--- config.mk ---
export PLATFORM = ihp-sg13g2
export DESIGN_NAME = instr_sequencer
export DESIGN_NICKNAME = d
export VERILOG_FILES = /design/src/rtl/instr_sequencer_pkg.sv /design/src/rtl/instr_sequencer_pc_unit.sv /design/src/rtl/instr_sequencer.sv
export SDC_FILE = /design/constraint.sdc
export NUM_CORES = 1
export LEC_CHECK = 0
export ABC_AREA = 1
export BUFFER_PORTS_ARGS = -buffer_cell sg13g2_buf_2
export CAP_MARGIN = 15
export CELL_PAD_IN_SITES_DETAIL_PLACEMENT = 0
export CELL_PAD_IN_SITES_GLOBAL_PLACEMENT = 1
export CORE_MARGIN = 20
export CORE_UTILIZATION = 29
export DETAILED_ROUTE_END_ITERATION = 16
export GPL_ROUTABILITY_DRIVEN = 0
export PLACE_DENSITY_LB_ADDON = 0.2
export SLEW_MARGIN = 40
export SYNTH_ARGS = -nofsm -noshare
export SYNTH_HDL_FRONTEND = slang
export SYNTH_SLANG_ARGS = --single-unit
--- constraint.sdc ---
create_clock -name clk -period 3.2 [get_ports clk]
set_clock_uncertainty 0.05 [all_clocks]
set_input_delay 0.32 -clock clk [delete_from_list [all_inputs] [get_ports clk]]
set_output_delay 0.32 -clock clk [all_outputs]
set_load 0.01 [all_outputs]
--- src/rtl/instr_sequencer_pkg.sv ---
//------------------------------------------------------------------------------
// Module   : instr_sequencer_pkg
// Brief    : Shared opcode constants, instruction field layout and sequencer
//            state encoding for the 8-bit CPU fetch/execute controller.
// Revision : 1.0 - initial release
//------------------------------------------------------------------------------
`default_nettype none

package instr_sequencer_pkg;

  // Control-flow opcodes handled by the sequencer itself
  localparam logic [7:0] OP_JMP = 8'h10;
  localparam logic [7:0] OP_HLT = 8'h1F;

  // Instruction word layout: opcode [23:16], arg_a [15:8], arg_b [7:0]
  typedef struct packed {
    logic [7:0] opcode;
    logic [7:0] arg_a;
    logic [7:0] arg_b;
  } instr_t;

  // Sequencer state encoding
  typedef enum logic [2:0] {
    ST_IDLE  = 3'd0,
    ST_FETCH = 3'd1,
    ST_WAIT  = 3'd2,
    ST_EXEC  = 3'd3,
    ST_HALT  = 3'd4
  } seq_state_t;

endpackage

`default_nettype wire

--- src/rtl/instr_sequencer_pc_unit.sv ---
//------------------------------------------------------------------------------
// Module   : pc_unit
// Brief    : Program counter register with load / increment / hold select.
//            Load has priority over increment; increment wraps modulo 2^ADDR_W.
// Revision : 1.0 - initial release
//------------------------------------------------------------------------------
`default_nettype none

module pc_unit #(
  parameter int                ADDR_W   = 8,
  parameter logic [ADDR_W-1:0] RESET_PC = '0
) (
  input  logic              clk,
  input  logic              rst_n,
  input  logic              inc,
  input  logic              load,
  input  logic [ADDR_W-1:0] load_val,
  output logic [ADDR_W-1:0] pc
);

  // PC register: load target, step by one, or hold
  always_ff @(posedge clk or negedge rst_n) begin
    if (!rst_n) begin
      pc <= RESET_PC;
    end else if (load) begin
      pc <= load_val;
    end else if (inc) begin
      pc <= pc + ADDR_W'(1);
    end
  end

endmodule

`default_nettype wire

--- src/rtl/instr_sequencer.sv ---
//------------------------------------------------------------------------------
// Module   : instr_sequencer
// Brief    : Fetch/execute controller. Drives the synchronous instruction ROM,
//            latches the instruction register, strobes exec_valid once per
//            instruction and handles JMP / HLT. Three cycles per instruction.
//            Optional feature macro: SEQ_SINGLE_STEP_EN (adds the step port,
//            one-instruction execution out of HALT).
// Revision : 1.0 - initial release
//------------------------------------------------------------------------------
`default_nettype none

module instr_sequencer
  import instr_sequencer_pkg::*;
#(
  parameter int                ADDR_W   = 8,
  parameter logic [ADDR_W-1:0] RESET_PC = '0
) (
  input  logic              clk,
  input  logic              rst_n,
  input  logic              run,
  input  logic              halt_req,
`ifdef SEQ_SINGLE_STEP_EN
  input  logic              step,
`endif
  output logic              rom_rd_en,
  output logic [ADDR_W-1:0] rom_addr,
  input  logic [23:0]       rom_data,
  output logic [23:0]       ir,
  output logic              exec_valid,
  output logic [ADDR_W-1:0] pc,
  output logic              halted
);

  seq_state_t state;
  seq_state_t state_nxt;
  instr_t     ir_q;
  logic       pc_inc;
  logic       pc_load;
  logic       step_hold;

  assign ir       = ir_q;
  assign rom_addr = pc;

`ifdef SEQ_SINGLE_STEP_EN
  // Remembers that the instruction in flight was launched by a step pulse
  logic step_hold_nxt;

  // Step-mode flag register
  always_ff @(posedge clk or negedge rst_n) begin
    if (!rst_n) begin
      step_hold <= 1'b0;
    end else begin
      step_hold <= step_hold_nxt;
    end
  end
`else
  assign step_hold = 1'b0;
`endif

  // State register and instruction register (loaded while the ROM word is valid)
  always_ff @(posedge clk or negedge rst_n) begin
    if (!rst_n) begin
      state <= ST_IDLE;
      ir_q  <= '0;
    end else begin
      state <= state_nxt;
      if (state == ST_WAIT) begin
        ir_q <= instr_t'(rom_data);
      end
    end
  end

  // Next-state and output decode
  always_comb begin
    state_nxt  = state;
    rom_rd_en  = 1'b0;
    exec_valid = 1'b0;
    halted     = 1'b0;
    pc_inc     = 1'b0;
    pc_load    = 1'b0;
`ifdef SEQ_SINGLE_STEP_EN
    step_hold_nxt = step_hold;
`endif
    case (state)
      ST_IDLE: begin
        if (run) state_nxt = ST_FETCH;
      end
      ST_FETCH: begin
        rom_rd_en = 1'b1;
        state_nxt = ST_WAIT;
      end
      ST_WAIT: begin
        state_nxt = ST_EXEC;
      end
      ST_EXEC: begin
        exec_valid = 1'b1;
        if (ir_q.opcode == OP_JMP) begin
          pc_load = 1'b1;
        end else if (ir_q.opcode != OP_HLT) begin
          pc_inc = 1'b1;
        end
        // halt_req beats run here; a stepped instruction always returns to HALT
        if (ir_q.opcode == OP_HLT || halt_req || step_hold) begin
          state_nxt = ST_HALT;
        end else begin
          state_nxt = ST_FETCH;
        end
`ifdef SEQ_SINGLE_STEP_EN
        step_hold_nxt = 1'b0;
`endif
      end
      ST_HALT: begin
        halted = 1'b1;
`ifdef SEQ_SINGLE_STEP_EN
        if (step) begin
          state_nxt     = ST_FETCH;
          step_hold_nxt = 1'b1;
        end else if (run) begin
          state_nxt = ST_FETCH;
        end
`else
        if (run) state_nxt = ST_FETCH;
`endif
      end
      default: begin
        state_nxt = ST_IDLE;
      end
    endcase
  end

  pc_unit #(
    .ADDR_W   (ADDR_W),
    .RESET_PC (RESET_PC)
  ) u_pc_unit (
    .clk      (clk),
    .rst_n    (rst_n),
    .inc      (pc_inc),
    .load     (pc_load),
    .load_val (ADDR_W'(ir_q.arg_a)),
    .pc       (pc)
  );

endmodule

`default_nettype wire

--- ihp-sg13g2_excerpts/config.mk ---
# Excerpt of ihp-sg13g2/config.mk
# The design's config.mk overrides what is set with ?=.
export DONT_USE_CELLS += \
sg13g2_lgcp_1 \
sg13g2_sighold \
sg13g2_slgcp_1 \
sg13g2_dfrbp_2
export IO_PLACER_V ?= Metal2
export IO_PLACER_H ?= Metal3
export MIN_ROUTING_LAYER    ?= Metal2
export MAX_ROUTING_LAYER    ?= Metal5
--- ihp-sg13g2_excerpts/tech.lef ---
# Excerpt of ihp-sg13g2/lef/sg13g2_tech.lef
LAYER Metal1
  TYPE ROUTING ;
  DIRECTION HORIZONTAL ;
  PITCH 0.42 ;
  WIDTH 0.16 ;
END Metal1
LAYER Metal2
  TYPE ROUTING ;
  DIRECTION VERTICAL ;
  PITCH 0.48 ;
  WIDTH 0.20 ;
END Metal2
LAYER Metal3
  TYPE ROUTING ;
  DIRECTION HORIZONTAL ;
  PITCH 0.42 ;
  WIDTH 0.20 ;
END Metal3
LAYER Metal4
  TYPE ROUTING ;
  DIRECTION VERTICAL ;
  PITCH 0.48 ;
  WIDTH 0.20 ;
END Metal4
LAYER Metal5
  TYPE ROUTING ;
  DIRECTION HORIZONTAL ;
  PITCH 0.42 ;
  WIDTH 0.20 ;
END Metal5
# Excerpt of ihp-sg13g2/lef/sg13g2_stdcell.lef
SITE CoreSite
  CLASS CORE ;
  SIZE 0.48 BY 3.78 ;
END CoreSite
--- ihp-sg13g2_excerpts/setRC.tcl ---
# Excerpt of ihp-sg13g2/setRC.tcl
# kohm/um and pF/um, for estimates until the routed wires are extracted.
set_layer_rc -layer Metal2 -resistance 2.53519E-03 -capacitance 1.69121E-04
set_layer_rc -layer Metal3 -resistance 1.54329E-03 -capacitance 1.82832E-04
set_layer_rc -layer Metal4 -resistance 6.31424E-04 -capacitance 1.66454E-04
set_layer_rc -layer Metal5 -resistance 6.84051E-04 -capacitance 8.57431E-05
set_wire_rc -signal -resistance 2.07259E-03 -capacitance 1.73072E-04
set_wire_rc -clock -resistance 2.48603E-03 -capacitance 1.44812E-04
--- ihp-sg13g2_excerpts/cells.lib ---
/* Parts of the Liberty data used for synthesis and timing (excerpt, values as in the source).
   Cells: for some kinds of gate, the type with the most total area after synthesis of the first
   run. It also covers part of the worst setup path after synthesis of the first run. Delay tables
   are given for some arcs of that path. Where several tables fit an arc's edges, the slowest sets
   its delay; tables that set no delay on this path are left out. The other tables are samples, cut
   to their first index points. Other cells, attributes and tables are omitted. */
/* ihp-sg13g2/lib/sg13g2_stdcell_typ_1p20V_25C.lib */
library (sg13g2_stdcell_typ_1p20V_25C) {
  delay_model : table_lookup;
  capacitive_load_unit (1,pf);
  leakage_power_unit : "1pW";
  time_unit : "1ns";
  voltage_unit : "1V";
  input_threshold_pct_fall : 50;
  input_threshold_pct_rise : 50;
  nom_temperature : 25;
  nom_voltage : 1.2;
  output_threshold_pct_fall : 50;
  output_threshold_pct_rise : 50;
  slew_lower_threshold_pct_fall : 20;
  slew_lower_threshold_pct_rise : 20;
  slew_upper_threshold_pct_fall : 80;
  slew_upper_threshold_pct_rise : 80;
  operating_conditions (sg13g2_stdcell_typ_1p20V_25C) {
    process : 1;
    temperature : 25;
    voltage : 1.2;
  }
  lu_table_template (TIMING_DELAY_7x7ds1) {
    variable_1 : input_net_transition;
    variable_2 : total_output_net_capacitance;
  }
  power_lut_template (passive_POWER_7x1ds1) {
    variable_1 : input_transition_time;
  }
  cell (sg13g2_a21oi_1) {
    area : 9.072;
    cell_leakage_power : 114.477;
    pin (Y) {
      direction : "output";
      function : "!((A1*A2)+B1)";
    }
    pin (A1) {
      direction : "input";
      capacitance : 0.00301392;
    }
    pin (A2) {
      direction : "input";
      capacitance : 0.00304949;
    }
    pin (B1) {
      direction : "input";
      capacitance : 0.00287829;
    }
  }
  cell (sg13g2_a21oi_2) {
    area : 14.5152;
    pin (Y) {
      direction : "output";
      function : "!((A1*A2)+B1)";
      timing () {
        related_pin : "B1";
        timing_sense : negative_unate;
        timing_type : combinational;
        when : "(A1 * !A2)";
        cell_rise (TIMING_DELAY_7x7ds1) {
          index_1 ("0.0186, 0.0966, 0.174, 0.3294, 0.6408, 1.263, 2.5074");
          index_2 ("0.001, 0.0468, 0.078, 0.1296, 0.216, 0.36, 0.6");
          values ( \
            "0.0401992, 0.177198, 0.267732, 0.416975, 0.666553, 1.08196, 1.77466", \
            "0.0660543, 0.212434, 0.303201, 0.452871, 0.702881, 1.11871, 1.81278", \
            "0.0811689, 0.246335, 0.338157, 0.487712, 0.737717, 1.15453, 1.84717", \
            "0.101726, 0.305888, 0.406276, 0.560024, 0.810386, 1.22611, 1.91903", \
            "0.129708, 0.396979, 0.519972, 0.694218, 0.957056, 1.37613, 2.06865", \
            "0.166471, 0.522301, 0.680492, 0.899651, 1.20706, 1.66057, 2.36242", \
            "0.214104, 0.6855, 0.900527, 1.18816, 1.58371, 2.13, 2.91472" \
          );
        }
      }
    }
    pin (A1) {
      direction : "input";
      capacitance : 0.00581304;
    }
    pin (A2) {
      direction : "input";
      capacitance : 0.00608028;
    }
    pin (B1) {
      direction : "input";
      capacitance : 0.00564011;
    }
  }
  cell (sg13g2_dfrbpq_1) {
    area : 48.9888;
    cell_leakage_power : 510.516;
    pin (Q) {
      direction : "output";
      function : "IQ";
    }
    pin (CLK) {
      direction : "input";
      capacitance : 0.00276968;
      internal_power () {
        rise_power (passive_POWER_7x1ds1) {
          index_1 ("0.0186, 0.0966");
          values ( \
            "0.0110468, 0.0106605" \
          );
        }
      }
    }
    pin (D) {
      direction : "input";
      capacitance : 0.00141962;
    }
    pin (RESET_B) {
      direction : "input";
      capacitance : 0.00508666;
    }
    ff (IQ,IQN) {
      clear : "RESET_B'";
      clocked_on : "CLK";
      next_state : "D";
    }
  }
  cell (sg13g2_mux2_1) {
    area : 18.144;
    cell_leakage_power : 246.339;
    pin (X) {
      direction : "output";
      function : "(!S*A0)+(S*A1)";
    }
    pin (A0) {
      direction : "input";
      capacitance : 0.00278055;
    }
    pin (A1) {
      direction : "input";
      capacitance : 0.00288461;
    }
    pin (S) {
      direction : "input";
      capacitance : 0.00505031;
    }
  }
  cell (sg13g2_nand2_2) {
    area : 10.8864;
    pin (Y) {
      direction : "output";
      function : "!(A*B)";
      timing () {
        related_pin : "A";
        timing_sense : negative_unate;
        timing_type : combinational;
        cell_rise (TIMING_DELAY_7x7ds1) {
          index_1 ("0.0186, 0.0966, 0.174, 0.3294, 0.6408, 1.263, 2.5074");
          index_2 ("0.001, 0.0468, 0.078, 0.1296, 0.216, 0.36, 0.6");
          values ( \
            "0.0204448, 0.0866931, 0.130066, 0.201709, 0.321519, 0.521535, 0.854174", \
            "0.0389719, 0.129352, 0.17423, 0.246253, 0.366263, 0.566894, 0.898911", \
            "0.0479238, 0.162963, 0.213153, 0.287989, 0.408361, 0.608127, 0.94122", \
            "0.0586559, 0.215349, 0.278572, 0.365618, 0.493871, 0.696396, 1.0294", \
            "0.0700427, 0.290943, 0.376267, 0.490198, 0.644725, 0.866484, 1.20814", \
            "0.0791267, 0.387389, 0.510154, 0.665455, 0.870482, 1.14542, 1.53377", \
            "0.0791996, 0.503868, 0.678895, 0.90381, 1.19155, 1.56492, 2.05927" \
          );
        }
      }
    }
    pin (A) {
      direction : "input";
      capacitance : 0.00559162;
    }
    pin (B) {
      direction : "input";
      capacitance : 0.00571313;
    }
  }
  cell (sg13g2_nor2_1) {
    area : 7.2576;
    cell_leakage_power : 82.9235;
    pin (Y) {
      direction : "output";
      function : "!(A+B)";
    }
    pin (A) {
      direction : "input";
      capacitance : 0.00304068;
    }
    pin (B) {
      direction : "input";
      capacitance : 0.00291906;
    }
  }
}
Word-level counts from Yosys, hierarchy flattened --
Index checks and enable logic that the tools add are counted.
Cells by class: $add $sub $neg 1, multipliers 0, divide/modulo/power cells 0, $lt $le $gt $ge 0, equality and inequality tests 8, shift-type cells 0, mux-type cells 13, bitwise gates (word level) 0, reduce and logical (&&, ||, !) cells 4
Operator list (number):
- $eq A8 B5 Y1 const B | 2
- $mux W8 | 2
- $pmux W3 S4 | 1
- $add A8 B1 Y8 const B | 1
- $mux W1 | 8
- $ne A8 B5 Y1 const B | 1
- $eq A3 B2 Y1 const B | 2
- $mux W3 | 2
- $eq A3 B1 Y1 const B | 1
- $eq A3 B3 Y1 const B | 1
- $logic_not A3 Y1 | 1
- $ne A2 B1 Y1 const B | 1
- $reduce_bool A2 Y1 | 1
- $reduce_or A2 Y1 | 1
- $logic_or A1 B1 Y1 | 1
Word-level totals: bits in registers 35, latch bits 0, bits in writable memories 0, memory bits (read-only) 0, input port bits 28, logic and storage cells 31, memories kept 0

Logic depth before layout (Yosys ltp) --
Gate-level depths: netlist of the first run.
word-level depth 6, depth in mapped cells 9, gate-level depth less buffers 8

By module --
A second synthesis of the first run with hierarchy kept.
Unflattened totals: cell total of the unflattened synthesis 152, area, all modules 3013.5 sq um
By module, submodules not included:
- instr_sequencer | times used 1, cells an instance 99, area each 2208.1 sq um, sequential area each 1322.7 sq um
- pc_unit | times used 1, cells an instance 53, area each 805.3 sq um, sequential area each 391.9 sq um

Least setup slack after synthesis of the first run --
Ideal clock, no wire load.
kind reg2reg, start point register state[1], end point register u_pc_unit.pc[4], setup time 0.119 ns, arrival 0.859 ns, required time 3.031 ns, path slack 2.172 ns, cell stages (with the launch flop) 9, cell sequence dfrbpq_1 -> nand3_1 -> nor3_2 -> nand2_2 -> buf_8 -> nand2_2 -> nand2_2 -> a21oi_2 -> nor2_1
On the way: longest elaborated chain between the ends 3, elaborated cells between the ends (all ways) 5, classes of those cells eq/ne (1); mux (3); reduce/logical (1)
Ends and longest elaborated chain:
- start, declared | RTL line instr_sequencer.sv:34 | seq_state_t state;
- start signal, assigned | RTL line instr_sequencer.sv:66 | state <= state_nxt;
- $eq A3 B2 Y1 * | RTL line instr_sequencer.sv:84 | case (state)
- $mux W1 | RTL line instr_sequencer.sv:84
- $mux W8 / $reduce_bool A2 Y1 (equally long branches)
- end signal, assigned | RTL line instr_sequencer_pc_unit.sv:26 | pc <= load_val;
- end signal, assigned | RTL line instr_sequencer_pc_unit.sv:28 | pc <= pc + ADDR_W'(1);
- end, declared | RTL line instr_sequencer_pc_unit.sv:18 | output logic [ADDR_W-1:0] pc
Every way passes the cells marked *; elsewhere a longest branch is shown, timed or not. A chain may end at the register's enable or synchronous reset.

Worst setup path in the final report of the first run --
start point register state[0], end point register ir_q (netlist bit ir[10])
On the way: longest elaborated chain between the ends 1
Ends and longest elaborated chain:
- $eq A3 B2 Y1 | RTL line instr_sequencer.sv:67 | if (state == ST_WAIT) begin
- end signal, assigned | RTL line instr_sequencer.sv:68 | ir_q <= instr_t'(rom_data);
- end, declared | RTL line instr_sequencer.sv:36 | instr_t ir_q;
Every way passes these cells.

The excerpt's cells in the synthesized netlist of the first run --
Cells by type:
- dfrbpq_1 | number 35, area 1714.6 sq um
- mux2_1 | number 21, area 381.0 sq um
- a21oi_1 | number 20, area 181.4 sq um
- nor2_1 | number 14, area 101.6 sq um
- nand2_2 | number 6, area 65.3 sq um
- a21oi_2 | number 3, area 43.5 sq um
- other types (17) | number 57, area 506.2 sq um
- total | number 156, area 2993.8 sq um

Worst setup path after synthesis of the first run, arc by arc --
Ideal clock, no wire load.
Launch: kind reg2reg, clock arrival at the launching flip-flop 0.0000 ns
Arcs:
- dfrbpq_1 | pins CLK to Q, transitions rise to rise, input transition 0.0000 ns, fanout 7, load 0.0217 pF, cell delay 0.2074 ns, output arrival 0.2074 ns
- nand3_1 | pins B to Y, transitions rise to fall, input transition 0.0965 ns, fanout 4, load 0.0170 pF, cell delay 0.1819 ns, output arrival 0.3893 ns
- nor3_2 | pins C to Y, transitions fall to rise, input transition 0.1640 ns, fanout 2, load 0.0086 pF, cell delay 0.1197 ns, output arrival 0.5090 ns
- nand2_2 | pins A to Y, transitions rise to fall, input transition 0.1103 ns, fanout 2, load 0.0113 pF, cell delay 0.0790 ns, output arrival 0.5881 ns
- buf_8 | pins A to X, transitions fall to fall, input transition 0.0618 ns, fanout 10, load 0.0593 pF, cell delay 0.1044 ns, output arrival 0.6925 ns
- nand2_2 | pins A to Y, transitions fall to rise, input transition 0.0387 ns, fanout 1, load 0.0057 pF, cell delay 0.0326 ns, output arrival 0.7251 ns
- nand2_2 | pins A to Y, transitions rise to fall, input transition 0.0301 ns, fanout 2, load 0.0083 pF, cell delay 0.0475 ns, output arrival 0.7726 ns
- a21oi_2 | pins B1 to Y, transitions fall to rise, input transition 0.0488 ns, fanout 1, load 0.0030 pF, cell delay 0.0563 ns, output arrival 0.8289 ns
- nor2_1 | pins B to Y, transitions rise to fall, input transition 0.0437 ns, fanout 1, load 0.0014 pF, cell delay 0.0299 ns, output arrival 0.8588 ns
End of the path: arrival 0.8588 ns, required time 3.0309 ns, path slack 2.1721 ns

==> run summary, run 1 <==
The root buffer selected by CTS was buf_4. The worst setup path is launched from a register. The worst setup path is of the reg -> reg kind. After clock tree synthesis, the clock-pin slew on the worst setup and hold paths is 40 ps.

Wires add up to 6330 µm. The total setup buffers inserted after CTS was 0. The post-cts resize count is 0, and the number of tap cells inserted is 0. The die covers 20100 µm².

The logs give 2990 µm² for the mapped cell area and 4 for the total iterations of the first detailed-routing run. The all-layer global routing usage is 0.0458. TritonCTS built the clock tree. Counting I/O delays and the setup requirement, the final critical path takes 1370 ps. During placement, the flow inserted port buffers numbering 70. The wire length on Metal4 is 57 µm. STA puts the critical path data arrival time at 1430 ps.

The post-synthesis compound-gate area fraction was 0.0873. The capturing point of the worst reg2reg path is ir[10]$_DFFE_PN0P_. Setup violations remaining at the end of the flow were counted as 0.

After detailed routing, the average wire length per cell comes to 26.6 µm. Starting density of the core: 0.301. Along the worst hold path, the cell count comes to 3. The tools report the worst hold path endpoint as ir[21]$_DFFE_PN0P_. Final net count: 263.

Leaving out fill and tap cells, the most frequent cells in the layout are 70 x buf_2, 35 x dfrbpq_1, 21 x mux2_1, 20 x a21oi_1, 15 x inv_1. Initial antenna violation count: 0. The fraction of layout instances using a drive strength above 1 is 0.391.

The logs give 1417 for the via count of the first global-routing pass and 2950 µm for the Metal3 wire length. The clock latency of the later-clocked register in the worst-skew pair is 230 ps, and the antenna cell count is 0. The total area inside the core boundary comes to 9950 µm². The area share of the largest cell type after synthesis is 0.573, and the power density relative to cell area is 468 nW/µm². For the sequential fraction of the synthesis area, the log shows 0.573. The largest family of logic cells by synthesized area was simple AND/OR/NAND/NOR gates. In this run the critical register-to-register path is launched from state[0]$_DFFE_PN0P_. Measured in cells, the most critical reg-to-reg path has a length of 5. The height of the die works out to 142 µm.

The start point of the worst min-delay path was rom_data[21]. For this design, the sink count on the clock tree is 35. The mean area per synthesized cell was 19.2 µm²; the critical path data required time was 3260 ps. The total number of yosys warnings was 1; the post-synthesis register bit count was 35. The growth of design area from synthesis to finish is 24.8%. 71 I/O pins were placed. The run finished with clean final reports. The share of the synthesized netlist area taken by xor and xnor gates works out to 0. The biggest area contributor in the post-synthesis netlist is dfrbpq_1. The number of vias in the routed layout is 1257. Setup repair after global routing left no endpoint under its margin.

The number of max-slew violations in the final report is 0, and the largest voltage drop on the vdd net is 2160 µV. The worst-margin pin slew was 273 ps; the number of nets in the synthesized netlist was 184. Total count of hold-check failures in the final report: 0. Setup slack closes at 1830 ps. Across the run, the number of max-cap violations was 0.

The logs give 407 nW for the leakage power figure and 2 for the number of buffers between clock root and the deepest sink. The setup slack after placement came out at 1820 ps. After floorplanning, the core was divided into 26 placement rows.

The remaining global-route overflow is 0, and the per-cell via count in the routed design is 5.28. Along the worst path, the maximum fanout reaches 8. The logs give 0 for the max-fanout violation count and 156 for the gate count of the mapped netlist.

The detailed router finished its first iteration with 53 violations. The endpoint type of the worst setup path is a register. The total power is 1.75 mW.

The tightest hold margin was 217 ps. In the post-synthesis netlist, the biggest area contributors are dfrbpq_1 57%, mux2_1 13%, a21oi_1 6.1%, nor2_1 3.4%, nand2_1 3.2%. The run gives 0 as the number of hold buffers added after CTS. The width of the die is 142 µm. The wire length on Metal2 came out at 3320 µm. The run gives 3 as the number of H-tree levels. The first-pass GRT wire length was 9480 µm; the maximum number of pins on one net before global-route repair was 9. Summed over all failing endpoints, the final setup total negative slack is 0 ps. The fraction of synthesized area in multiplexers came out at 0.127. The worst hold-check path type was in -> reg.

The worst relative slew slack is 0.891, and the setup slack of the worst register-to-register path is 1830 ps. The residual antenna-violating net count after detailed routing was 0. The number of distinct library cells after synthesis came out at 23. The final critical-path share of the clock period works out to 0.429. The simple-gate area share of the yosys netlist was 0.141; the post-DP HPWL was 5130 µm. For this run, design rule violations remaining after detail routing come to 0. The library cell used most frequently in the layout, excluding fill and tap cells, is buf_2. TritonCTS created 9 clock buffers. Based on the critical path, the design can be clocked at up to 728 MHz.
-- metrics by stage --
stage / cells / utilization / instance area (µm²)
after CTS: 238 / 0.375 / 3740
after detailed placement: 224 / 0.359 / 3580
after global routing: 238 / 0.375 / 3740
after global placement: 224 / 0.359 / 3580
after floorplan: 156 / - / 2990
final: 238 / 0.375 / 3740
-- how the worst max path moves through the flow --
stage	from	endpoint	slack (ps)	cells after the start
floorplan	state[1]$_DFFE_PN0P_	u_pc_unit.pc[4]$_DFFE_PN0P_	2170	8
global placement	state[1]$_DFFE_PN0P_	u_pc_unit.pc[0]$_DFFE_PN0P_	1860	8
detailed placement	state[0]$_DFFE_PN0P_	ir[10]$_DFFE_PN0P_	1820	5
CTS	state[0]$_DFFE_PN0P_	ir[10]$_DFFE_PN0P_	1790	5
global route	state[0]$_DFFE_PN0P_	ir[10]$_DFFE_PN0P_	1720	5
finish	state[0]$_DFFE_PN0P_	ir[10]$_DFFE_PN0P_	1830	5
-- cells in the mapped netlist --
| cell | count |
|---|---|
| dfrbpq_1 | 35 |
| mux2_1 | 21 |
| a21oi_1 | 20 |
| nor2_1 | 14 |
| nand2_1 | 13 |
| inv_1 | 10 |
| buf_1 | 9 |
| nand2_2 | 6 |
| nand3_1 | 5 |
| o21ai_1 | 4 |
| a21oi_2 | 3 |
| buf_2 | 2 |
| buf_8 | 2 |
| nor3_1 | 2 |
| nor3_2 | 2 |
| inv_4 | 1 |
| inv_8 | 1 |
| nand2b_1 | 1 |
| nand2b_2 | 1 |
| nand3b_1 | 1 |
| nand4_1 | 1 |
| nor2b_1 | 1 |
| or2_1 | 1 |
-- kinds of logic after synthesis --
group                  after synthesis
and+or+nand+nor                     48
muxes                               21
AOI/OAI and AO/OA                   27
DFF                                 35
buffers and inverters               25
-- power breakdown --
group	internal [mW]	switching, mW	total, mW
clock network	0.108	0.104	0.212
registers	0.874	0.103	0.978
logic	0.298	0.262	0.560
total	1.28	0.470	1.75
-- worst max-delay path: stages, from the launching register on --
cell and delay [ps]:
dfrbpq_1 230, nand3b_1 130, buf_1 170, buf_1 240, buf_1 220, mux2_1 210
-- metal layers --
metal	vias to the layer above	share of wire	GRT usage
Metal5	-	0	0
Metal1	704	-	-
Metal4	0	0.0090	0
Metal2	547	0.52	0.112
Metal3	6	0.47	0.0756
-- cell type report --
cell class	count	area (µm²)
Inverter	12	83.5
Timing Repair Buffer	81	715
Clock inverter	5	27.2
Clock buffer	9	131
Multi-Input combinational cell	96	1070
Fill cell	651	6220
Sequential cell	35	1710
-- sequential cells by signal, summed over array words and instances (netlist names) --
| register | flops |
|---|---|
| state | 3 |
| u_pc_unit.pc | 8 |
| ir | 24 |
Note: power is estimated with default switching activity, not from simulation.
==> inputs of run 2 (changes only) <==
==> constraint.sdc (replaced) <==
create_clock -name clk -period 1.31 [get_ports clk]
set_clock_uncertainty 0.05 [all_clocks]
set_input_delay 0.131 -clock clk [delete_from_list [all_inputs] [get_ports clk]]
set_output_delay 0.131 -clock clk [all_outputs]
set_load 0.01 [all_outputs]
==> run summary, run 2 (synthesized netlist as in run 1, its figures left out) <==
The run finished with clean final reports. In this run the most critical hold path is launched from rom_data[18]. The first routing iteration left 46 violations.

In the routed design, unresolved DRC markers number 0. The number of setup buffers added after CTS is 0. The tools report the combinational share of power as 0.332. The logs give 0.546 for the sequential power share and 0 for the initial antenna violation count. The Metal2 demand-to-capacity share in global routing is 0.111. The kind of start point of the critical path was a register. The worst-margin pin slew works out to 276 ps. The tools report the starting density of the core as 0.301. In this run the most used layer during global routing was Metal2.

For the total count of hold-check failures in the final report, the log shows 0. The run gives 0.0762 as the routing usage on Metal3. Setup repair after global routing left no endpoint under its margin.

The final critical-path required period is 1180 ps, and the achievable frequency is 845 MHz. Switching share of total power: 0.268. Leaving out fill and tap cells, the most frequent cells in the layout are 71 x buf_2, 35 x dfrbpq_1, 21 x mux2_1, 20 x a21oi_1, 15 x inv_1. The largest voltage drop on the vdd net was 14800 µV. The tools report the number of max-slew violations in the final report as 0. Setup violations remaining at the end of the flow were counted as 0. The worst setup path is captured at a register. The logs give 0 for the number of tap cells inserted and 0 for the residual antenna-violating net count after detailed routing. Entering global routing, the biggest net connects 9 pins. Using the TritonRoute via totals, the vias-per-cell ratio works out to 5.25. The number of filler cells placed in the layout is 650.

The library cell used most frequently in the layout, excluding fill and tap cells, is buf_2. The H-tree generated during clock tree synthesis spans 3 levels. The floorplan has 26 rows.

For this design, the sink count on the clock tree is 35. The slowest stage of the critical path belongs to the cell dfrbpq_1. The fraction of layout instances using a drive strength above 1 is 0.393, and the share of total power in the clock network is 0.121.

The power density relative to cell area is 1140 nW/µm², and the via count of the first global-routing pass is 1420. Traced cell by cell, the critical path runs through inv_4 > nand3_1 > nor3_2 > nand2_2 > buf_4 > inv_8 > nand2_1 > a21oi_1. The floorplan step defined a die boundary enclosing 20100 µm². The run gives 0 as the global-route track usage on Metal4.

The setup slack of the worst register-to-register path is 130 ps. The number of buffers between clock root and the deepest sink was 2. Launching point of the worst reg2reg path: state[2]$_DFFE_PN0P_. The cell depth of the worst flop-to-flop path is 8. 71 I/O pins were placed.

Summing over every cut layer, the via total after detailed routing is 1280. The post-CTS clock slew at the launch and capture registers of the worst setup and hold paths was 50 ps. Before CTS, the worst setup slack after placement is 139 ps. After detailed routing, the average wire length per cell comes to 26.0 µm.

Setup total negative slack on the finished layout was measured at 0 ps. TritonCTS built the clock tree. The logs give 0.381 for the fraction of the core area covered by cells at the end of the flow and 1240 ps for the arrival time at the worst endpoint. The worst hold path terminates at ir[18]$_DFFE_PN0P_. CTS placed an instance of buf_4 at the clock tree root.

The placeable core region came out at 9950 µm². The worst hold-check path type was in -> reg. The tools report the final net count as 269. The post-DP HPWL is 5120 µm, and the count of max-cap constraint violations is 0.

For the leakage power figure, the log shows 403 nW. Kind of critical path: reg -> reg. In this design, the stage delay of the slowest critical-path cell is 210 ps.

The final critical-path share of the clock period came out at 0.903. From bottom edge to top edge, the die measures 142 µm. The all-layer global routing usage was 0.0458; the number of buffers added on ports was 70. Highest net fanout along the worst path: 7. The total clock buffers created by CTS is 9, and the growth of design area from synthesis to finish is 26.8%. Once routing completed, OpenROAD measured the worst setup slack at 127 ps. The run gives 0 as the max-fanout violation count. The flip-flop count of the largest register after layout was 24; the cell-internal power was 3.16 mW.

Worst relative slew slack: 0.890. The logs give 1.16 mW for the switching power and 0 for the remaining global-route overflow. 0 antenna diodes ended up in the layout. The later pin in the worst-skew pair is clocked with a latency of 230 ps. Hold repair after CTS inserted 0 buffers. In this run the critical register-to-register path is captured at u_pc_unit.pc[6]$_DFFE_PN0P_. The worst hold path passes through 3 cells. Measured along the x axis, the die boundary spans 142 µm.

Once the clock tree was built, the resizer swapped 0 gates to a different size. For the total wirelength of the detailed-routed design, the log shows 6340 µm. The first global-routing pass estimated 9580 µm of wire. For the worst setup path, the data required time is 1360 ps.

Total iterations of the first detailed-routing run: 4.
-- run 2: cell types whose count changed in the layout (fill, tap and decap cells not counted), sizes merged --
cell	change
buf	+6
-- run 2: how the worst max path moves through the flow --
stage	slack, ps	endpoint	startpoint	cells past startpoint
5_1_grt	10	u_pc_unit.pc[6]$_DFFE_PN0P_	state[2]$_DFFE_PN0P_	8
3_3_place_gp	140	ir[22]$_DFFE_PN0P_	state[0]$_DFFE_PN0P_	5
2_1_floorplan	280	u_pc_unit.pc[4]$_DFFE_PN0P_	state[1]$_DFFE_PN0P_	8
6_report	130	u_pc_unit.pc[6]$_DFFE_PN0P_	state[2]$_DFFE_PN0P_	8
3_5_place_dp	140	u_pc_unit.pc[4]$_DFFE_PN0P_	state[2]$_DFFE_PN0P_	9
4_1_cts	120	u_pc_unit.pc[6]$_DFFE_PN0P_	state[2]$_DFFE_PN0P_	8
-- run 2: power by group through the flow --
stage / Sequential [mW] / Combinational, mW / Clock, mW
after floorplan: 2.44 / 0.769 / 0
after global placement: 2.39 / 1.49 / 0
after detailed placement: 2.38 / 1.48 / 0
after CTS: 2.37 / 1.48 / 0.542
after global routing: 2.41 / 1.60 / 0.583
final: 2.36 / 1.43 / 0.524
-- run 2: layout make-up --
type,instances,area (µm²),share of cell area
inverters,12,83.5,0.0220
clock inverters,5,27.2,0.00717
multi-input cells,96,1070,0.281
clock buffers,9,131,0.0344
flip-flops and latches,35,1710,0.452
repair buffers,87,775,0.204
-- run 2: per-layer routing --
metal	share of wire	routed length, µm
Metal2	0.51	3220
Metal3	0.49	3100
Metal4	0.0032	20
Metal5	0	0
-- run 2: critical path: cells and delay by family (launching register included) --
family	cells	cell delay (ps)
buf+inv	3	220
simple gates	4	500
flops	1	210
compound gates	1	80
-- run 2: metrics by stage --
step / total power [mW] / hold WS (ps) / std cells / area, µm²
final: 4.32 / 23.5 / 244 / 3800
after CTS: 4.40 / 19.8 / 244 / 3800
after global placement: 3.88 / 254 / 230 / 3640
after floorplan: 3.21 / 178 / 156 / 2990
after global routing: 4.59 / 12.0 / 244 / 3800
after detailed placement: 3.86 / 260 / 230 / 3640
==> inputs of run 3 (changes only) <==
--- a/config.mk
+++ b/config.mk
@@ -11,11 +11,10 @@
 export CELL_PAD_IN_SITES_DETAIL_PLACEMENT = 0
 export CELL_PAD_IN_SITES_GLOBAL_PLACEMENT = 1
 export CORE_MARGIN = 20
-export CORE_UTILIZATION = 29
+export CORE_UTILIZATION = 39
 export DETAILED_ROUTE_END_ITERATION = 16
 export GPL_ROUTABILITY_DRIVEN = 0
 export PLACE_DENSITY_LB_ADDON = 0.2
-export SLEW_MARGIN = 40
 export SYNTH_ARGS = -nofsm -noshare
 export SYNTH_HDL_FRONTEND = slang
 export SYNTH_SLANG_ARGS = --single-unit
==> run summary, run 3 (synthesized netlist as in run 1, its figures left out) <==
The flow ran to the end, and the final reports show no timing, DRC or antenna violations. Counting instances, the worst hold path has a depth of 3. The fraction of layout instances using a drive strength above 1 is 0.398, and the number of filler cells placed in the layout is 443. The number of tap cells inserted is 0.

The tree is rooted in a buf_4. The run gives 234 nW as the leakage power figure. TritonCTS built the clock tree. STA puts the critical path data required time at 1360 ps.

The worst-case IR drop observed on VDD is 5440 µV. The logs give 0.412 for the starting density of the core and 9 for the total clock buffers created by CTS. The final critical-path share of the clock period is 0.884, and the height of the die is 128 µm. The cell depth of the worst flop-to-flop path works out to 7. Counting every sink on the clock net gives 35. The width of the die was 128 µm. By startpoint and endpoint, the worst setup path is classified as reg -> reg. For the pin with the worst max-slew slack, the measured transition is 225 ps. All-layer global routing usage: 0.0552. For the total count of hold-check failures in the final report, the log shows 0.

Count of max-cap constraint violations: 0. The placeable core region is 7260 µm², and the final non-filler cell area is 3800 µm². The run gives 16300 µm² as the die area. Entering global routing, the biggest net connects 9 pins. During placement, the flow inserted port buffers numbering 70.

0 antenna diodes ended up in the layout. For the clock latency of the later-clocked register in the worst-skew pair, the log shows 220 ps. The final critical-path required period was 1160 ps; the area taken by flip-flops and latches was 1710 µm². Using the TritonRoute via totals, the vias-per-cell ratio works out to 5.20. The most common library cell in the layout ignoring fill and taps is buf_2.

The fraction of the core area covered by cells at the end of the flow was 0.523. Wire length per cell: 25.3 µm. The worst setup path is captured at a register.

For the worst setup path, the data arrival time is 1200 ps. The initial antenna violation count was 0. After detailed placement, the total cell area comes to 3630 µm². Derived from the worst setup path, the maximum achievable clock frequency is 863 MHz.

Setup repair after global routing left no endpoint under its margin. Setup violations remaining at the end of the flow were counted as 0. Power spread over the standard cell area amounts to 1140 nW/µm². The worst hold-check path type was in -> reg. For the final routed database, the setup TNS stands at 0 ps. The growth of design area from synthesis to finish was 27.0%. In the layout the commonest cells are 73 x buf_2, 35 x dfrbpq_1, 21 x mux2_1, 20 x a21oi_1, 15 x inv_1. The I/O pin count is 71, and the number of H-tree levels is 3.

The routed design has 6190 µm of wire. The remaining global-route overflow was 0. The tightest hold path in the finished design has a slack of 41.0 ps. The final route contains 1269 vias.

The tools report the total iterations of the first detailed-routing run as 4. The clock passes through at most 2 buffers. The first global-routing pass estimated 9610 µm of wire. The residual antenna-violating net count after detailed routing is 0. The initialized floorplan defines 22 standard-cell rows. Of all nets on the critical path, the largest fanout is 7. The run gives 0 as the number of max-slew violations in the final report.

The wire-length estimate of the detail-placed layout is 5080 µm. In the routed design, unresolved DRC markers number 0. The flip-flop count of the largest register after layout is 24, and the max-fanout violation count is 0. STA classifies the critical path startpoint as a register.

The final layout contains 269 nets. In the final layout, the multi-input gates occupy 1070 µm². The number of design-rule violations left by the first detailed-router iteration is 46. The post-CTS clock slew at the launch and capture registers of the worst setup and hold paths is 40 ps, and the setup slack of the worst register-to-register path is 150 ps. For the worst relative slew slack, the log shows 0.910.

The via count of the first global-routing pass was 1395.
run 3: cell count changes in the layout (fill, tap and decap cells not counted):
cell / change
buf_2: +2
buf_4: -2
buf_1: -1
buf_8: +1
run 3: report_power, final:
group | switching, mW | internal, mW | total (mW)
clock | 0.253 | 0.263 | 0.516
sequential | 0.244 | 2.14 | 2.38
combinational | 0.666 | 0.758 | 1.42
total | 1.16 | 3.16 | 4.32
run 3: layout make-up:
| type | count | area share |
|---|---|---|
| clock inverter | 5 | 0.00716 |
| multi-input combinational | 96 | 0.280 |
| sequential | 35 | 0.451 |
| clock buffer | 9 | 0.0344 |
| timing repair buffer | 87 | 0.205 |
| inverter | 12 | 0.0220 |
run 3: repair_timing:
item / in CTS / in global routing
setup buffers: 0 / 2
hold buffers: 0 / 0
gates resized for setup: 0 / 2
setup endpoints to repair: 0 / 8
run 3: worst max-delay path, stage by stage, from the launching register on:
cell,delay [ps]
dfrbpq_1,250
nand3_1,210
nor3_2,130
nand2_2,90
buf_2,120
nand2_1,50
a21oi_1,60
nor2_1,70
run 3: path summary, 6_finish.rpt:
| check | from | endpoint |
|---|---|---|
| min in group asynchronous | rst_n | ir[1]$_DFFE_PN0P_ |
| max in group asynchronous | rst_n | state[0]$_DFFE_PN0P_ |
| worst min register to register | ir[14]$_DFFE_PN0P_ | u_pc_unit.pc[6]$_DFFE_PN0P_ |
| worst max register to register | state[1]$_DFFE_PN0P_ | u_pc_unit.pc[7]$_DFFE_PN0P_ |
| worst min-delay path | rom_data[17] | ir[17]$_DFFE_PN0P_ |
| worst max-delay path | state[1]$_DFFE_PN0P_ | u_pc_unit.pc[7]$_DFFE_PN0P_ |
run 3: stage by stage:
step | cells | setup slack, ps | power, mW
after floorplan | 156 | 282 | 3.21
after global routing | 244 | 26.6 | 4.59
after global placement | 228 | 131 | 3.84
final | 244 | 151 | 4.32
after detailed placement | 228 | 79.0 | 3.86
after CTS | 242 | 68.2 | 4.38
run 3: per-layer routing:
metal	GRT usage	up-vias	routed length, µm
Metal1	-	716	-
Metal2	0.138	541	3370
Metal3	0.0891	12	2760
Metal4	0	0	57
Metal5	0	-	0
